--- config.mk ---
export PLATFORM = ihp-sg13g2
export DESIGN_NAME = hmmm_loader
export DESIGN_NICKNAME = d
export VERILOG_FILES = /design/src/rtl/hmmm_pkg.sv /design/src/rtl/hmmm_loader_timeout.sv /design/src/rtl/hmmm_loader.sv
export SDC_FILE = /design/constraint.sdc
export NUM_CORES = 1
export LEC_CHECK = 0
export ABC_AREA = 1
export BUFFER_PORTS_ARGS = -buffer_cell sg13g2_buf_1
export CAP_MARGIN = 20
export CORE_ASPECT_RATIO = 0.8
export CORE_MARGIN = 17
export CORE_UTILIZATION = 60
export CTS_CLUSTER_DIAMETER = 40
export CTS_CLUSTER_SIZE = 6
export DETAILED_ROUTE_END_ITERATION = 6
export HOLD_SLACK_MARGIN = 0.06
export PLACE_DENSITY = 0.84
export SLEW_MARGIN = 20
export SYNTH_ARGS = -nofsm -noshare
export SYNTH_HDL_FRONTEND = slang
export SYNTH_SLANG_ARGS = --single-unit
--- constraint.sdc ---
create_clock -name clk -period 2.5 [get_ports clk]
set_input_delay 0.5 -clock clk [delete_from_list [all_inputs] [get_ports clk]]
set_output_delay 0.5 -clock clk [all_outputs]
set_load 0.005 [all_outputs]
--- src/rtl/hmmm_pkg.sv ---
// ============================================================================
// Module      : hmmm_pkg
// Description : Shared constants and loader state encoding for the hmmm core.
// Revision    : 1.0 - initial release
// ============================================================================
`default_nettype none

package hmmm_pkg;

    localparam int         HMMM_BUS_W     = 16;
    localparam logic [7:0] HMMM_SYNC_BYTE = 8'hA5;

    typedef enum logic [2:0] {
        LDR_IDLE  = 3'd0,
        LDR_LEN   = 3'd1,
        LDR_HI    = 3'd2,
        LDR_LO    = 3'd3,
        LDR_ADDR  = 3'd4,
        LDR_DATA  = 3'd5,
        LDR_CKSUM = 3'd6,
        LDR_BOOT  = 3'd7
    } ldr_state_t;

endpackage

`default_nettype wire

--- src/rtl/hmmm_loader_timeout.sv ---
// ============================================================================
// Module      : hmmm_loader_timeout
// Description : Inter-byte idle watchdog; reloads on kick or when disabled,
//               expires after TIMEOUT_CYC consecutive idle enabled cycles.
// Revision    : 1.0 - initial release
// ============================================================================
`default_nettype none

module hmmm_loader_timeout #(
    parameter int TIMEOUT_CYC = 100000
) (
    input  logic clk,
    input  logic rst,
    input  logic kick_i,
    input  logic en_i,
    output logic expire_o
);

    generate
        if (TIMEOUT_CYC == 0) begin : g_disabled
            logic unused_ok;
            assign unused_ok = ^{clk, rst, kick_i, en_i};
            assign expire_o  = 1'b0;
        end else begin : g_enabled
            localparam int CW = (TIMEOUT_CYC > 1) ? $clog2(TIMEOUT_CYC + 1) : 1;
            logic [CW-1:0] cnt_q;

            always_ff @(posedge clk) begin
                if (!rst) begin
                    cnt_q <= CW'(TIMEOUT_CYC);
                end else if (!en_i || kick_i) begin
                    cnt_q <= CW'(TIMEOUT_CYC);
                end else if (cnt_q != '0) begin
                    cnt_q <= cnt_q - CW'(1);
                end
            end

            // Fires on the TIMEOUT_CYC-th idle cycle so the caller leaves on that edge.
            assign expire_o = en_i && !kick_i && (cnt_q == CW'(1));
        end
    endgenerate

endmodule

`default_nettype wire

--- src/rtl/hmmm_loader.sv ---
// ============================================================================
// Module      : hmmm_loader
// Description : Framed byte-stream program loader driving the hmmm core bus.
//               Optional trailing checksum: define HMMM_LOADER_CKSUM_EN.
// Revision    : 1.0 - initial release
// ============================================================================
`default_nettype none

module hmmm_loader
    import hmmm_pkg::*;
#(
    parameter int         ADDR_W      = 8,
    parameter int         TIMEOUT_CYC = 100000,
    parameter logic [7:0] SYNC_BYTE   = HMMM_SYNC_BYTE
) (
    input  logic                  clk,
    input  logic                  rst,
    input  logic                  in_valid,
    input  logic [7:0]            in_data,
    output logic                  in_ready,
    output logic [HMMM_BUS_W-1:0] bus_out,
    output logic                  bus_oe,
    output logic                  pgrm_addr,
    output logic                  pgrm_data,
    output logic                  cpu_rst,
    output logic                  busy,
    output logic                  err
);

`ifdef HMMM_LOADER_CKSUM_EN
    localparam ldr_state_t TAIL_STATE = LDR_CKSUM;
`else
    localparam ldr_state_t TAIL_STATE = LDR_BOOT;
`endif

    ldr_state_t                state_q, state_d;
    logic [ADDR_W-1:0]         len_q, len_d;
    logic [ADDR_W-1:0]         cnt_q, cnt_d;
    logic [HMMM_BUS_W-1:0]     word_q, word_d;
    logic                      err_q, err_d;
    logic [ADDR_W-1:0]         cnt_inc;
    logic                      accept;
    logic                      waiting;
    logic                      expire;
`ifdef HMMM_LOADER_CKSUM_EN
    logic                      hold_q, hold_d;
    logic [7:0]                cks_q, cks_d;
`endif

    assign in_ready = (state_q == LDR_IDLE) || (state_q == LDR_LEN) ||
                      (state_q == LDR_HI)   || (state_q == LDR_LO)  ||
                      (state_q == LDR_CKSUM);
    assign accept   = in_valid && in_ready;
    assign busy     = (state_q != LDR_IDLE);
    assign err      = err_q;
    assign cnt_inc  = cnt_q + ADDR_W'(1);

    // Only byte-waiting states are watched; a failed-checksum hold waits forever.
`ifdef HMMM_LOADER_CKSUM_EN
    assign waiting = (state_q == LDR_LEN) || (state_q == LDR_HI) ||
                     (state_q == LDR_LO)  || ((state_q == LDR_CKSUM) && !hold_q);
`else
    assign waiting = (state_q == LDR_LEN) || (state_q == LDR_HI) ||
                     (state_q == LDR_LO);
`endif

    hmmm_loader_timeout #(
        .TIMEOUT_CYC (TIMEOUT_CYC)
    ) u_timeout (
        .clk      (clk),
        .rst      (rst),
        .kick_i   (accept),
        .en_i     (waiting),
        .expire_o (expire)
    );

    always_comb begin
        state_d   = state_q;
        len_d     = len_q;
        cnt_d     = cnt_q;
        word_d    = word_q;
        err_d     = err_q;
        bus_out   = '0;
        bus_oe    = 1'b0;
        pgrm_addr = 1'b0;
        pgrm_data = 1'b0;
        cpu_rst   = 1'b0;
`ifdef HMMM_LOADER_CKSUM_EN
        hold_d    = hold_q;
        cks_d     = cks_q;
`endif

        case (state_q)
            LDR_IDLE: begin
                if (accept && (in_data == SYNC_BYTE)) begin
                    state_d = LDR_LEN;
                    err_d   = 1'b0;
                    cnt_d   = '0;
                end
            end
            LDR_LEN: begin
                if (accept) begin
                    len_d   = ADDR_W'(in_data);
                    state_d = (in_data == 8'd0) ? TAIL_STATE : LDR_HI;
`ifdef HMMM_LOADER_CKSUM_EN
                    cks_d   = in_data;
`endif
                end
            end
            LDR_HI: begin
                if (accept) begin
                    word_d[15:8] = in_data;
                    state_d      = LDR_LO;
`ifdef HMMM_LOADER_CKSUM_EN
                    cks_d        = cks_q ^ in_data;
`endif
                end
            end
            LDR_LO: begin
                if (accept) begin
                    word_d[7:0] = in_data;
                    state_d     = LDR_ADDR;
`ifdef HMMM_LOADER_CKSUM_EN
                    cks_d       = cks_q ^ in_data;
`endif
                end
            end
            LDR_ADDR: begin
                bus_out   = HMMM_BUS_W'(cnt_q);
                bus_oe    = 1'b1;
                pgrm_addr = 1'b1;
                state_d   = LDR_DATA;
            end
            LDR_DATA: begin
                bus_out   = word_q;
                bus_oe    = 1'b1;
                pgrm_data = 1'b1;
                cnt_d     = cnt_inc;
                state_d   = (cnt_inc == len_q) ? TAIL_STATE : LDR_HI;
            end
`ifdef HMMM_LOADER_CKSUM_EN
            LDR_CKSUM: begin
                // After a mismatch the core is held in reset until the host resyncs.
                if (hold_q) begin
                    cpu_rst = 1'b1;
                    if (accept && (in_data == SYNC_BYTE)) begin
                        state_d = LDR_IDLE;
                        hold_d  = 1'b0;
                        err_d   = 1'b0;
                    end
                end else if (accept) begin
                    if (in_data == cks_q) begin
                        state_d = LDR_BOOT;
                    end else begin
                        err_d  = 1'b1;
                        hold_d = 1'b1;
                    end
                end
            end
`endif
            LDR_BOOT: begin
                cpu_rst = 1'b1;
                state_d = LDR_IDLE;
            end
            default: begin
                state_d = LDR_IDLE;
            end
        endcase

        if (expire) begin
            state_d = LDR_IDLE;
            err_d   = 1'b1;
        end
    end

    always_ff @(posedge clk) begin
        if (!rst) begin
            state_q <= LDR_IDLE;
            len_q   <= '0;
            cnt_q   <= '0;
            word_q  <= '0;
            err_q   <= 1'b0;
`ifdef HMMM_LOADER_CKSUM_EN
            hold_q  <= 1'b0;
            cks_q   <= '0;
`endif
        end else begin
            state_q <= state_d;
            len_q   <= len_d;
            cnt_q   <= cnt_d;
            word_q  <= word_d;
            err_q   <= err_d;
`ifdef HMMM_LOADER_CKSUM_EN
            hold_q  <= hold_d;
            cks_q   <= cks_d;
`endif
        end
    end

endmodule

`default_nettype wire
After elaboration in Yosys (flattened, before gate mapping)
Index checks and enable logic that the tools add are counted.
{"block": "classes", "add_sub_neg": 2, "n_eq_ne": 14, "muxes": 17, "bitwise_logic": 1, "reduce_logical": 29}
{"cell": "$pmux 16 s2", "n": 1}
{"cell": "$mux 3", "n": 6}
{"cell": "$pmux 3 s6", "n": 1}
{"cell": "$eq 17x1->1 const B", "n": 1}
{"cell": "$reduce_bool 17->1", "n": 1}
{"cell": "$sub 17x1->17 const B", "n": 1}
{"cell": "$pmux 8 s2", "n": 1}
{"cell": "$eq 3x3->1 const B", "n": 4}
{"cell": "$reduce_and 2->1", "n": 5}
{"cell": "$add 8x1->8 const B", "n": 1}
{"cell": "$eq 8x8->1", "n": 1}
{"cell": "$eq 8x8->1 const B", "n": 1}
{"cell": "$logic_not 8->1", "n": 1}
{"cell": "$mux 8", "n": 1}
{"cell": "$logic_or 1x1->1", "n": 7}
{"cell": "$mux 1", "n": 7}
{"cell": "$eq 3x2->1 const B", "n": 2}
{"cell": "$ne 2x2->1 const B", "n": 3}
{"cell": "$reduce_bool 2->1", "n": 3}
{"cell": "$reduce_or 2->1", "n": 3}
{"cell": "$logic_and 1x1->1", "n": 4}
{"cell": "$reduce_and 4->1", "n": 1}
{"cell": "$eq 3x1->1 const B", "n": 1}
{"cell": "$logic_not 3->1", "n": 1}
{"cell": "other kinds (4)", "n": 5}
{"block": "totals", "reg_bits": 53, "input_bits": 11, "out_inout_bits": 23, "elab_cells": 70}

Logic depth before layout (Yosys ltp)
Gate-level depths: netlist of the first run.
{"block": "depth", "depth_word": 11, "mapped_depth": 15, "mapped_depth_nobuf": 14}

Cells and area by module
A second synthesis of the first run with hierarchy kept.
{"block": "hier_totals", "hier_cells": 376, "area_unflattened_um2": 5287.1}
{"mod": "hmmm_loader", "instances": 1, "cells_each": 273, "area_per_inst_um2": 3703.2, "seq_area_each_um2": 1763.6}
{"mod": "hmmm_loader_timeout", "instances": 1, "cells_each": 103, "area_per_inst_um2": 1583.9, "seq_area_each_um2": 832.8}

Least setup slack after synthesis of the first run
No wires, ideal clock.
{"block": "synth_path", "path_type": "input -> register", "start": "in in_valid", "end": "reg state_q[0]", "setup_time_ps": 118, "arrival_time_ps": 1249, "t_required_ps": 2382, "slack_ps": 1133, "path_stages": 7, "path_buffers": 0, "path_cell_list": "nor2b_1 nand4_1 nor4_1 o21ai_1 a21oi_1 nor2b_1 nor2b_1"}
{"block": "synth_via", "elab_chain_cells": 5, "elab_cells_between_ends": 11, "cone_classes": "eq/ne: 4; reduce/logical: 7"}
{"element": "start: declaration", "line": "hmmm_loader.sv:18", "rtl": "input logic in_valid,"}
{"element": "$logic_and 1x1->1 *", "line": "hmmm_loader.sv:53", "rtl": "assign accept = in_valid && in_ready;"}
{"element": "branches (longest 4 deep; another with $reduce_and 4->1)"}
{"element": "end signal: assignment", "line": "hmmm_loader.sv:188", "rtl": "state_q <= state_d;"}
{"element": "end: declaration", "line": "hmmm_loader.sv:36", "rtl": "ldr_state_t state_q, state_d;"}
Mark *: on every way between the ends.
A chain may end at the register's enable or synchronous reset.

Worst setup path after layout of the first run
{"block": "layout_path", "start": "reg state_q[1]", "end": "out bus_out[0]"}
{"block": "layout_via", "elab_chain_cells": 2, "elab_cells_between_ends": 3, "cone_classes": "eq/ne: 2; mux: 1"}
{"element": "$eq 3x3->1", "line": "hmmm_loader.sv:93", "rtl": "case (state_q)"}
{"element": "$pmux 16 s2 *", "line": "hmmm_loader.sv:93"}
{"element": "end: declaration", "line": "hmmm_loader.sv:21", "rtl": "output logic [HMMM_BUS_W-1:0] bus_out,"}
Every way passes the cells marked *; elsewhere a longest branch is shown, timed or not.

==> flow_metrics.env, run 1 <==
export IMPL_io_pin_count=34
export IMPL_synth_warnings=1
export IMPL_cts_resized=0
export IMPL_clockPowerShare=0.182
export IMPL_path_class="flip-flop to primary output"
export IMPL_buffer_ports_inserted=33
export IMPL_cts_htree_levels=3
export IMPL_detailroute_via_count=2544
export IMPL_synth_largest_area_cell="dfrbpq_1"
export IMPL_detailedPlacementHpwl_um=7150
export IMPL_post_route_drc_count=0
export IMPL_worst_pin_slew_ns=0.339
export IMPL_synth_avg_cell_area_um2=14.2
export IMPL_hold_path_startpoint="word_q[13]"
export IMPL_synth_cell_area_um2=5170
export IMPL_p_sw_frac=0.194
export IMPL_final_layout_size_suffix_gt1_frac=0.0345
export IMPL_min_delay_worst_endpoint="word_q[13]"
export IMPL_rr_worst_depth=14
export IMPL_start_util=0.632
export IMPL_clockRootBuffer="buf_4"
export IMPL_drv_fanout=0
export IMPL_die_width_um=138
export IMPL_crit_path_max_fanout=7
export IMPL_num_tap_cells=0
export IMPL_max_cap_violations=0
export IMPL_final_setup_viol_count=0
export IMPL_final_core_util=0.722
export IMPL_finalCriticalPeriod_ns=1.83
export IMPL_num_nets_final=474
export IMPL_min_period_over_period=0.732
export IMPL_routedWlPerCell_um=19.5
export IMPL_post_synth_top_area_fraction=0.502
export IMPL_critical_path_endpoint_type="primary output"
export IMPL_track_usage=0.0810
export IMPL_synthesized_flop_and_latch_total=53
export IMPL_antennaDiodeCount=0
export IMPL_core_region_area_um2=8190
export IMPL_power_density_nw_per_um2=294
export IMPL_post_synth_main_area_contributors="dfrbpq_1 50%, nand2_1 8.7%, a21oi_1 8.1%, o21ai_1 6.3%, inv_1 5.9%"
export IMPL_setup_repair_after_global_routing_missed_its_margin="false"
export IMPL_final_max_slew_viol_count=0
export IMPL_dpl_worst_slack_ns=0.785
export IMPL_grt_start_max_net_pins=9
export IMPL_timing_max_slew_rel_slack=0.865
export IMPL_path_clk_slew_ns=0.05
export IMPL_worst_hold_path_type="flip-flop to flip-flop"
export IMPL_cts_num_sinks=53
export IMPL_run_status="finished, final reports clean"
export IMPL_finalHoldWorstSlack_ns=0.297
export IMPL_achievable_frequency_ghz=0.546
export IMPL_final_hold_violation_count=0
export IMPL_timing_critical_path_from_type="flip-flop"
export IMPL_hold_path_cell_count=2
export IMPL_synth_cell_type_count=23
export IMPL_critical_path_reg2reg_startpoint="state_q[1]"
export IMPL_internal_power_w=0.00140
export IMPL_cts_tree="done"
export IMPL_worst_ep_arrival_time_ns=1.33
export IMPL_row_count=21
export IMPL_number_of_global_route_vias_before_repair=2590
export IMPL_peakVddDrop_mv=2.29
export IMPL_avgViaCountPerCell=5.48
export IMPL_dieHeight_um=117
export IMPL_antenna_found_initial=0
export IMPL_areaGrowthSynthToFinish_pct=14.3
export IMPL_design_die_area_um2=16100
export IMPL_drtIter0Drc=114
export IMPL_ctsLongestPathBuffers=2
export IMPL_postRouteAntennaNets=0
export IMPL_number_of_setup_buffers_added_after_cts=0
export IMPL_globalplace_congestion=0.497
export IMPL_netlist_instances=365
export IMPL_route_final_wire_length_um=9030
export IMPL_wire_length_of_the_first_global_routing_pass_um=15100
export IMPL_cts_buffers=9
export IMPL_p_sw_w=0.000338
export IMPL_worst_skew_ns=0.00472
export IMPL_insertion_delay_ns=0.23
export IMPL_cts_hold_fix_buffers=0
export IMPL_detailedRoute_firstPassIterationCount=4
export IMPL_seq_power_share=0.707
export IMPL_total_congestion_overflow_after_global_routing=0
export IMPL_synth_seq_area_share=0.502
export IMPL_power_leakage_nw=161
export IMPL_reg2reg_setup_slack_ns=0.82
export IMPL_post_route_setup_slack_ns=0.669
export IMPL_cp_data_required_time_ns=2.00
export IMPL_power_combinational_fraction=0.111
export IMPL_timing_setup_tns_ns=0
export IMPL_crit_reg2reg_capture="state_q[2]"
Yosys cell counts, drive strengths merged:
cell / count
nand2: 67
inv: 56
dfrbpq: 53
a21oi: 46
o21ai: 36
nor2: 29
nand3: 21
buf: 11
nor2b: 7
nor3: 7
nand2b: 6
a221oi: 5
nor4: 5
nand3b: 4
xnor2: 4
nand4: 3
or2: 2
and2: 1
tiehi: 1
xor2: 1
layout make-up:
cell class                      instances  area (um^2)
Timing Repair Buffer                   46          334
Clock buffer                            9          131
Sequential cell                        53         2600
Multi-Input combinational cell        244         2150
Fill cell                             415         2280
Tie cell                               53          385
Inverter                               56          305
Clock inverter                          3         16.3
stage by stage:
step           power (W)  area [um^2]  instances
6_report         0.00174         5910        464
3_3_place_gp     0.00143         5770        452
3_5_place_dp     0.00144         5770        452
5_1_grt          0.00182         5910        464
4_1_cts          0.00175         5910        464
2_1_floorplan    0.00138         5550        417
worst max-delay path, cell delays in order, from the launching register on:
cell	delay [ns]
dfrbpq_1	0.23
inv_1	0.11
nand3_1	0.31
buf_1	0.22
o21ai_1	0.13
buf_1	0.10
state kept, by name, summed over array words and instances, names as in the netlist:
name,flops
cnt_q,8
len_q,8
err,1
state_q,3
u_timeout.g_enabled.cnt_q,17
word_q,16
power by group through the flow:
stage	Sequential, W	Combinational (W)	Clock, W
after floorplan	0.00124	0.000140	0
after global placement	0.00124	0.000181	0
after detailed placement	0.00125	0.000190	0
after CTS	0.00123	0.000191	0.000327
after global routing	0.00123	0.000224	0.000358
final	0.00123	0.000193	0.000317
layout by cell type (no fill, tap or decap), drive strengths merged:
cell type / instances
nor2b: 7
dfrbpq: 53
nand3b: 4
nand4: 3
nor4: 5
a21oi: 46
nor2: 29
and2: 1
nand3: 21
or2: 2
inv: 59
nand2: 67
buf: 55
a221oi: 5
xnor2: 4
xor2: 1
o21ai: 36
tiehi: 53
nor3: 7
nand2b: 6
metal layers:
layer / vias up / routed length (um) / global-route usage
Metal1: 1372 / - / -
Metal2: 1117 / 4650 / 0.204
Metal3: 55 / 4050 / 0.130
Metal4: 0 / 322 / 0.000292
Metal5: - / 0 / 0
logic make-up after synthesis:
| family | after synthesis | share of synthesized area |
|---|---|---|
| xor gates and xnor gates | 5 | 0.0140 |
| DFF | 53 | 0.502 |
| other | 1 | 0.00140 |
| and+or+nand+nor | 152 | 0.243 |
| AOI/OAI and AO/OA | 87 | 0.158 |
| buffers and inverters | 67 | 0.0817 |
how the worst max path moves through the flow:
stage	to	start	slack (ns)	cells past startpoint
final	bus_out[0]	state_q[1]	0.67	5
after floorplan	state_q[0]	in_valid	1.13	7
after detailed placement	cnt_q[2]	in_valid	0.78	9
after global placement	cnt_q[7]	in_valid	0.77	9
after global routing	bus_out[0]	state_q[1]	0.52	5
after CTS	bus_out[0]	state_q[1]	0.66	5
Note: power is estimated with default switching activity, not from simulation.
==> run 2: changes to the inputs <==
Settings changed: CORE_UTILIZATION 60 to 53, PLACE_DENSITY 0.84 to 0.78.
Clock period 2.5 ns to 1.6 ns, I/O delays scaled along.
==> flow_metrics.env, run 2 (same netlist as run 1, synthesis figures left out) <==
export IMPL_hold_path_startpoint="word_q[5]"
export IMPL_crit_top_cell="nand2_2"
export IMPL_worst_skew_ns=0.00551
export IMPL_io_pin_count=34
export IMPL_cts_buffers=9
export IMPL_final_seq_area_um2=2600
export IMPL_dieHeight_um=122
export IMPL_worst_pin_slew_ns=0.262
export IMPL_num_tap_cells=0
export IMPL_worstSetupStartpoint="cnt_q[1]"
export IMPL_clockPowerShare=0.180
export IMPL_final_hold_violation_count=0
export IMPL_p_sw_frac=0.194
export IMPL_avgViaCountPerCell=5.51
export IMPL_row_count=22
export IMPL_max_ffs_per_register=17
export IMPL_start_util=0.566
export IMPL_insertion_delay_ns=0.24
export IMPL_fill_count=503
export IMPL_globalplace_congestion=0.501
export IMPL_finalHoldWorstSlack_ns=0.297
export IMPL_p_sw_w=0.000529
export IMPL_antenna_found_initial=0
export IMPL_buffer_ports_inserted=33
export IMPL_detailedPlacementHpwl_um=7690
export IMPL_postRouteAntennaNets=0
export IMPL_final_layout_size_suffix_gt1_frac=0.0463
export IMPL_critical_path_endpoint_type="flip-flop"
export IMPL_reg_top3="u_timeout.g_enabled.cnt_q (17), word_q (16)"
export IMPL_cts_htree_levels=3
export IMPL_finalCriticalPeriod_ns=1.50
export IMPL_number_of_global_route_vias_before_repair=2652
export IMPL_seq_power_share=0.706
export IMPL_num_nets_final=485
export IMPL_layout_cells_most_common="nand2_1"
export IMPL_cp_data_required_time_ns=1.72
export IMPL_timing_critical_path_slowest_cell_delay_ns=0.27
export IMPL_layout_common_cells="62 x nand2_1, 58 x inv_1, 53 x dfrbpq_1, 53 x tiehi, 53 x buf_1"
export IMPL_areaGrowthSynthToFinish_pct=16.2
export IMPL_detailed_place_area_um2=5830
export IMPL_finalPower_w=0.00272
export IMPL_power_combinational_fraction=0.114
export IMPL_worst_hold_path_type="flip-flop to flip-flop"
export IMPL_final_setup_viol_count=0
export IMPL_drv_fanout=0
export IMPL_detailroute_via_count=2619
export IMPL_antennaDiodeCount=0
export IMPL_max_cap_violations=0
export IMPL_cp_cell_sequence="nand3_1, nor2_2, nand3_1, nand2b_1, nand2_2, xnor2_1, nor2_2, nand2_2, nand2_2, nor2b_1, nor2b_1"
export IMPL_total_congestion_overflow_after_global_routing=0
export IMPL_detailedRoute_firstPassIterationCount=4
export IMPL_dr_wl_metal4_um=382
export IMPL_metal3_length_um=4450
export IMPL_route_final_wire_length_um=9610
export IMPL_multiInputGateArea_um2=2150
export IMPL_power_density_nw_per_um2=453
export IMPL_track_usage=0.0775
export IMPL_clockRootBuffer="buf_4"
export IMPL_path_class="flip-flop to flip-flop"
export IMPL_cts_tree="done"
export IMPL_ctsLongestPathBuffers=2
export IMPL_layout_cell_area_non_filler_um2=6010
export IMPL_wire_length_of_the_first_global_routing_pass_um=15400
export IMPL_timing_critical_path_slowest_stage_cell="dfrbpq_1"
export IMPL_design_die_area_um2=17700
export IMPL_grt_start_max_net_pins=9
export IMPL_final_max_slew_viol_count=0
export IMPL_setup_repair_after_global_routing_missed_its_margin="false"
export IMPL_largest_register="u_timeout.g_enabled.cnt_q"
export IMPL_drtIter0Drc=118
export IMPL_timing_critical_path_from_type="flip-flop"
export IMPL_worst_ep_arrival_time_ns=1.62
export IMPL_post_route_drc_count=0
export IMPL_crit_path_max_fanout=7
export IMPL_routedWlPerCell_um=20.2
export IMPL_die_width_um=144
export IMPL_min_period_over_period=0.939
export IMPL_path_clk_slew_ns=0.05
export IMPL_peakVddDrop_mv=5.17
export IMPL_cts_num_sinks=53
export IMPL_core_region_area_um2=9140
export IMPL_run_status="finished, final reports clean"
export IMPL_final_core_util=0.658
export IMPL_critical_path_reg2reg_startpoint="cnt_q[1]"
export IMPL_top_layer_used_by_detailed_routing="Metal4"
export IMPL_power_leakage_nw=212
export IMPL_internal_power_w=0.00220
export IMPL_timing_max_slew_rel_slack=0.896
export IMPL_timing_setup_tns_ns=0
export IMPL_achievable_frequency_ghz=0.665
export IMPL_wl_metal2_um=4780
run 2: routing by layer:
| metal | vias to the layer above | track usage |
|---|---|---|
| Metal1 | 1398 | - |
| Metal2 | 1154 | 0.195 |
| Metal3 | 67 | 0.126 |
| Metal4 | 0 | 0 |
| Metal5 | - | 0 |
run 2: area by class of cell:
cell class	instances	share of cell area
Tie cell	53	0.0640
Timing Repair Buffer	57	0.0709
Multi-Input combinational cell	244	0.358
Sequential cell	53	0.432
Clock inverter	3	0.00272
Inverter	56	0.0510
Clock buffer	9	0.0217
run 2: through the flow:
step           instances  setup slack [ns]
5_1_grt              475           0.00169
2_1_floorplan        417             0.375
4_1_cts              472            0.0159
3_5_place_dp         460             0.166
6_report             475            0.0972
3_3_place_gp         460             0.148
run 2: worst max-delay path, delay by kind of cell, from the launching register on:
family,cells,cell delay (ns)
simple gates,10,0.99
flops,1,0.27
xor+xnor,1,0.11
run 2: path summary, 6_finish.rpt:
kind                              endpoint  slack (ns)  cells after the start
worst max-delay path            state_q[0]         0.1                     11
worst min-delay path             word_q[5]        0.30                      2
worst max register to register  state_q[0]         0.1                     11
worst min register to register   word_q[5]        0.30                      2
run 2: power by group through the flow:
stage / sequential [W] / combinational [W] / clock [W]
global route: 0.00193 / 0.000354 / 0.000562
CTS: 0.00192 / 0.000303 / 0.000508
detailed placement: 0.00195 / 0.000302 / 0
finish: 0.00192 / 0.000310 / 0.000491
floorplan: 0.00194 / 0.000218 / 0
global placement: 0.00195 / 0.000293 / 0
run 2: repair_timing:
action,CTS,global route
setup endpoints to repair,5,14
pin swaps,0,2
gates resized for setup,1,5
hold buffers,0,0
setup buffers,0,3
endpoints found under the hold margin,0,0
==> run 3: changes to the inputs <==
--- a/config.mk
+++ b/config.mk
@@ -11,10 +11,10 @@
 export CORE_ASPECT_RATIO = 0.8
 export CORE_MARGIN = 17
-export CORE_UTILIZATION = 53
+export CORE_UTILIZATION = 30
 export CTS_CLUSTER_DIAMETER = 40
 export CTS_CLUSTER_SIZE = 6
 export DETAILED_ROUTE_END_ITERATION = 6
 export HOLD_SLACK_MARGIN = 0.06
-export PLACE_DENSITY = 0.78
+export SETUP_SLACK_MARGIN = 0.1
 export SLEW_MARGIN = 20
 export SYNTH_ARGS = -nofsm -noshare
==> constraint.sdc (replaced) <==
create_clock -name clk -period 1.6 [get_ports clk]
set_input_delay 0.24 -clock clk [delete_from_list [all_inputs] [get_ports clk]]
set_output_delay 0.24 -clock clk [all_outputs]
set_load 0.005 [all_outputs]
==> flow_metrics.env, run 3 (same netlist as run 1, synthesis figures left out) <==
export IMPL_run_status="finished, final reports clean"
export IMPL_cp_num_buf_inv=0
export IMPL_cp_data_required_time_ns=1.65
export IMPL_clockRootBuffer="buf_8"
export IMPL_cts_buffers=9
export IMPL_peakVddDrop_mv=18.3
export IMPL_routedWlPerCell_um=20.0
export IMPL_timing_critical_path_from_type="flip-flop"
export IMPL_min_period_over_period=0.863
export IMPL_buffer_ports_inserted=33
export IMPL_p_sw_frac=0.194
export IMPL_worst_hold_path_type="flip-flop to flip-flop"
export IMPL_number_of_global_route_vias_before_repair=2568
export IMPL_critical_path_top_delay_family="simple AND/OR/NAND/NOR gates"
export IMPL_timing_setup_tns_ns=0
export IMPL_row_count=30
export IMPL_achievable_frequency_ghz=0.724
export IMPL_antennaDiodeCount=0
export IMPL_dieHeight_um=151
export IMPL_layout_common_cells="62 x buf_1, 61 x nand2_1, 58 x inv_1"
export IMPL_antenna_found_initial=0
export IMPL_setup_repair_after_global_routing_missed_its_margin="false"
export IMPL_final_cell_count_no_fill=482
export IMPL_cts_num_sinks=53
export IMPL_crit_top_cell="nand2_2"
export IMPL_die_width_um=181
export IMPL_critical_path_reg2reg_startpoint="cnt_q[0]"
export IMPL_clockPowerShare=0.251
export IMPL_post_route_drc_count=0
export IMPL_timing_max_slew_rel_slack=0.896
export IMPL_worst_skew_ns=0.00141
export IMPL_critical_path_endpoint_type="flip-flop"
export IMPL_power_leakage_nw=668
export IMPL_num_tap_cells=0
export IMPL_final_layout_size_suffix_gt1_frac=0.0539
export IMPL_detailedRoute_firstPassIterationCount=4
export IMPL_core_region_area_um2=16600
export IMPL_largest_register="u_timeout.g_enabled.cnt_q"
export IMPL_final_setup_viol_count=0
export IMPL_crit_path_max_fanout=5
export IMPL_design_die_area_um2=27400
export IMPL_timing_critical_path_slowest_stage_cell="nand4_1"
export IMPL_max_ffs_per_register=17
export IMPL_areaGrowthSynthToFinish_pct=18.9
export IMPL_total_congestion_overflow_after_global_routing=0
export IMPL_globalplace_congestion=0.471
export IMPL_dp_cells=458
export IMPL_crit_reg2reg_capture="state_q[2]"
export IMPL_insertion_delay_ns=0.17
export IMPL_internal_power_w=0.00242
export IMPL_worst_ep_arrival_time_ns=1.44
export IMPL_avgViaCountPerCell=5.26
export IMPL_timing_critical_path_slowest_cell_delay_ns=0.22
export IMPL_seq_power_share=0.645
export IMPL_hold_path_cell_count=2
export IMPL_drtIter0Drc=146
export IMPL_start_util=0.312
export IMPL_final_hold_violation_count=0
export IMPL_max_cap_violations=0
export IMPL_min_delay_worst_endpoint="word_q[11]"
export IMPL_path_class="flip-flop to flip-flop"
export IMPL_reg_top3="u_timeout.g_enabled.cnt_q (17), word_q (16)"
export IMPL_grt_start_max_net_pins=9
export IMPL_postRouteAntennaNets=0
export IMPL_final_max_slew_viol_count=0
export IMPL_ctsLongestPathBuffers=2
export IMPL_cp_cell_sequence="nand3_1, nor2_2, nand4_1, nand2b_1, nand3_1, nand2_2, nand2_2, nand2_2, nor2b_1, nor2b_1"
export IMPL_path_clk_slew_ns=0.03
export IMPL_layout_cells_most_common="buf_1"
export IMPL_route_final_wire_length_um=9630
export IMPL_wire_length_of_the_first_global_routing_pass_um=15700
export IMPL_worst_pin_slew_ns=0.260
export IMPL_hold_path_startpoint="word_q[11]"
export IMPL_p_sw_w=0.000580
export IMPL_cts_htree_levels=3
export IMPL_cts_tree="done"
export IMPL_finalCriticalPeriod_ns=1.38
export IMPL_rr_worst_depth=10
export IMPL_drv_fanout=0
export IMPL_reg2reg_setup_slack_ns=0.22
export IMPL_num_nets_final=492
export IMPL_power_density_nw_per_um2=487
export IMPL_detailroute_via_count=2533
export IMPL_track_usage=0.0495
export IMPL_power_combinational_fraction=0.104
export IMPL_io_pin_count=34
export IMPL_detailedPlacementHpwl_um=7530
-- run 3: cell count changes in the layout (fill, tap and decap cells not counted), sizes merged --
cell and delta:
buf +7
-- run 3: worst max-delay path by stage --
stage / end / cells past startpoint / slack (ns) / start
3_5_place_dp: state_q[0] / 8 / 0.15 / in_valid
2_1_floorplan: state_q[0] / 12 / 0.38 / cnt_q[0]
4_1_cts: bus_out[1] / 7 / 0.12 / state_q[1]
6_report: state_q[2] / 10 / 0.22 / cnt_q[0]
3_3_place_gp: cnt_q[1] / 9 / 0.24 / in_valid
5_1_grt: state_q[2] / 14 / 0.08 / state_q[1]
-- run 3: repair_timing --
action / 4_1_cts / 5_1_grt
setup buffers: 0 / 12
gates resized for setup: 1 / 8
hold buffers: 0 / 0
endpoints found under the setup margin: 1 / 20
pin swaps: 0 / 3
cloned: 0 / 0
-- run 3: through the flow --
| stage | hold WS [ns] | power [W] | utilization | setup WS [ns] | instance area (um^2) |
|---|---|---|---|---|---|
| floorplan | 0.269 | 0.00216 | - | 0.375 | 5550 |
| global placement | 0.281 | 0.00225 | 0.350 | 0.237 | 5810 |
| detailed placement | 0.286 | 0.00225 | 0.350 | 0.154 | 5810 |
| CTS | 0.293 | 0.00301 | 0.364 | 0.116 | 6040 |
| global route | 0.309 | 0.00313 | 0.371 | 0.0822 | 6150 |
| finish | 0.291 | 0.00300 | 0.371 | 0.219 | 6150 |
-- run 3: routing by layer --
layer	up-vias	share of wire	wire length, um	GRT usage
Metal1	1413	-	-	-
Metal2	1076	0.53	5100	0.120
Metal3	44	0.45	4360	0.0823
Metal4	0	0.018	175	0.000163
Metal5	-	0	0	0
-- run 3: cell type report --
| class | instances | area (um^2) |
|---|---|---|
| sequential | 53 | 2600 |
| tie | 53 | 385 |
| timing repair buffer | 64 | 468 |
| inverter | 56 | 307 |
| clock inverter | 3 | 16.3 |
| fill | 1093 | 10400 |
| clock buffer | 9 | 212 |
| multi-input combinational | 244 | 2160 |
-- run 3: worst reg2reg max path, stage by stage, from the launching register on --
cell      delay [ns]
dfrbpq_2        0.21
nand3_1         0.20
nor2_2          0.13
nand4_1         0.22
nand2b_1        0.14
nand3_1         0.12
nand2_2         0.06
nand2_2         0.05
nand2_2         0.04
nor2b_1         0.04
nor2b_1         0.05
-- run 3: power by group through the flow --
stage	logic [W]	registers, W	clock network (W)
after floorplan	0.000218	0.00194	0
after global placement	0.000300	0.00195	0
after detailed placement	0.000304	0.00195	0
after CTS	0.000305	0.00193	0.000773
after global routing	0.000364	0.00194	0.000825
final	0.000313	0.00193	0.000752
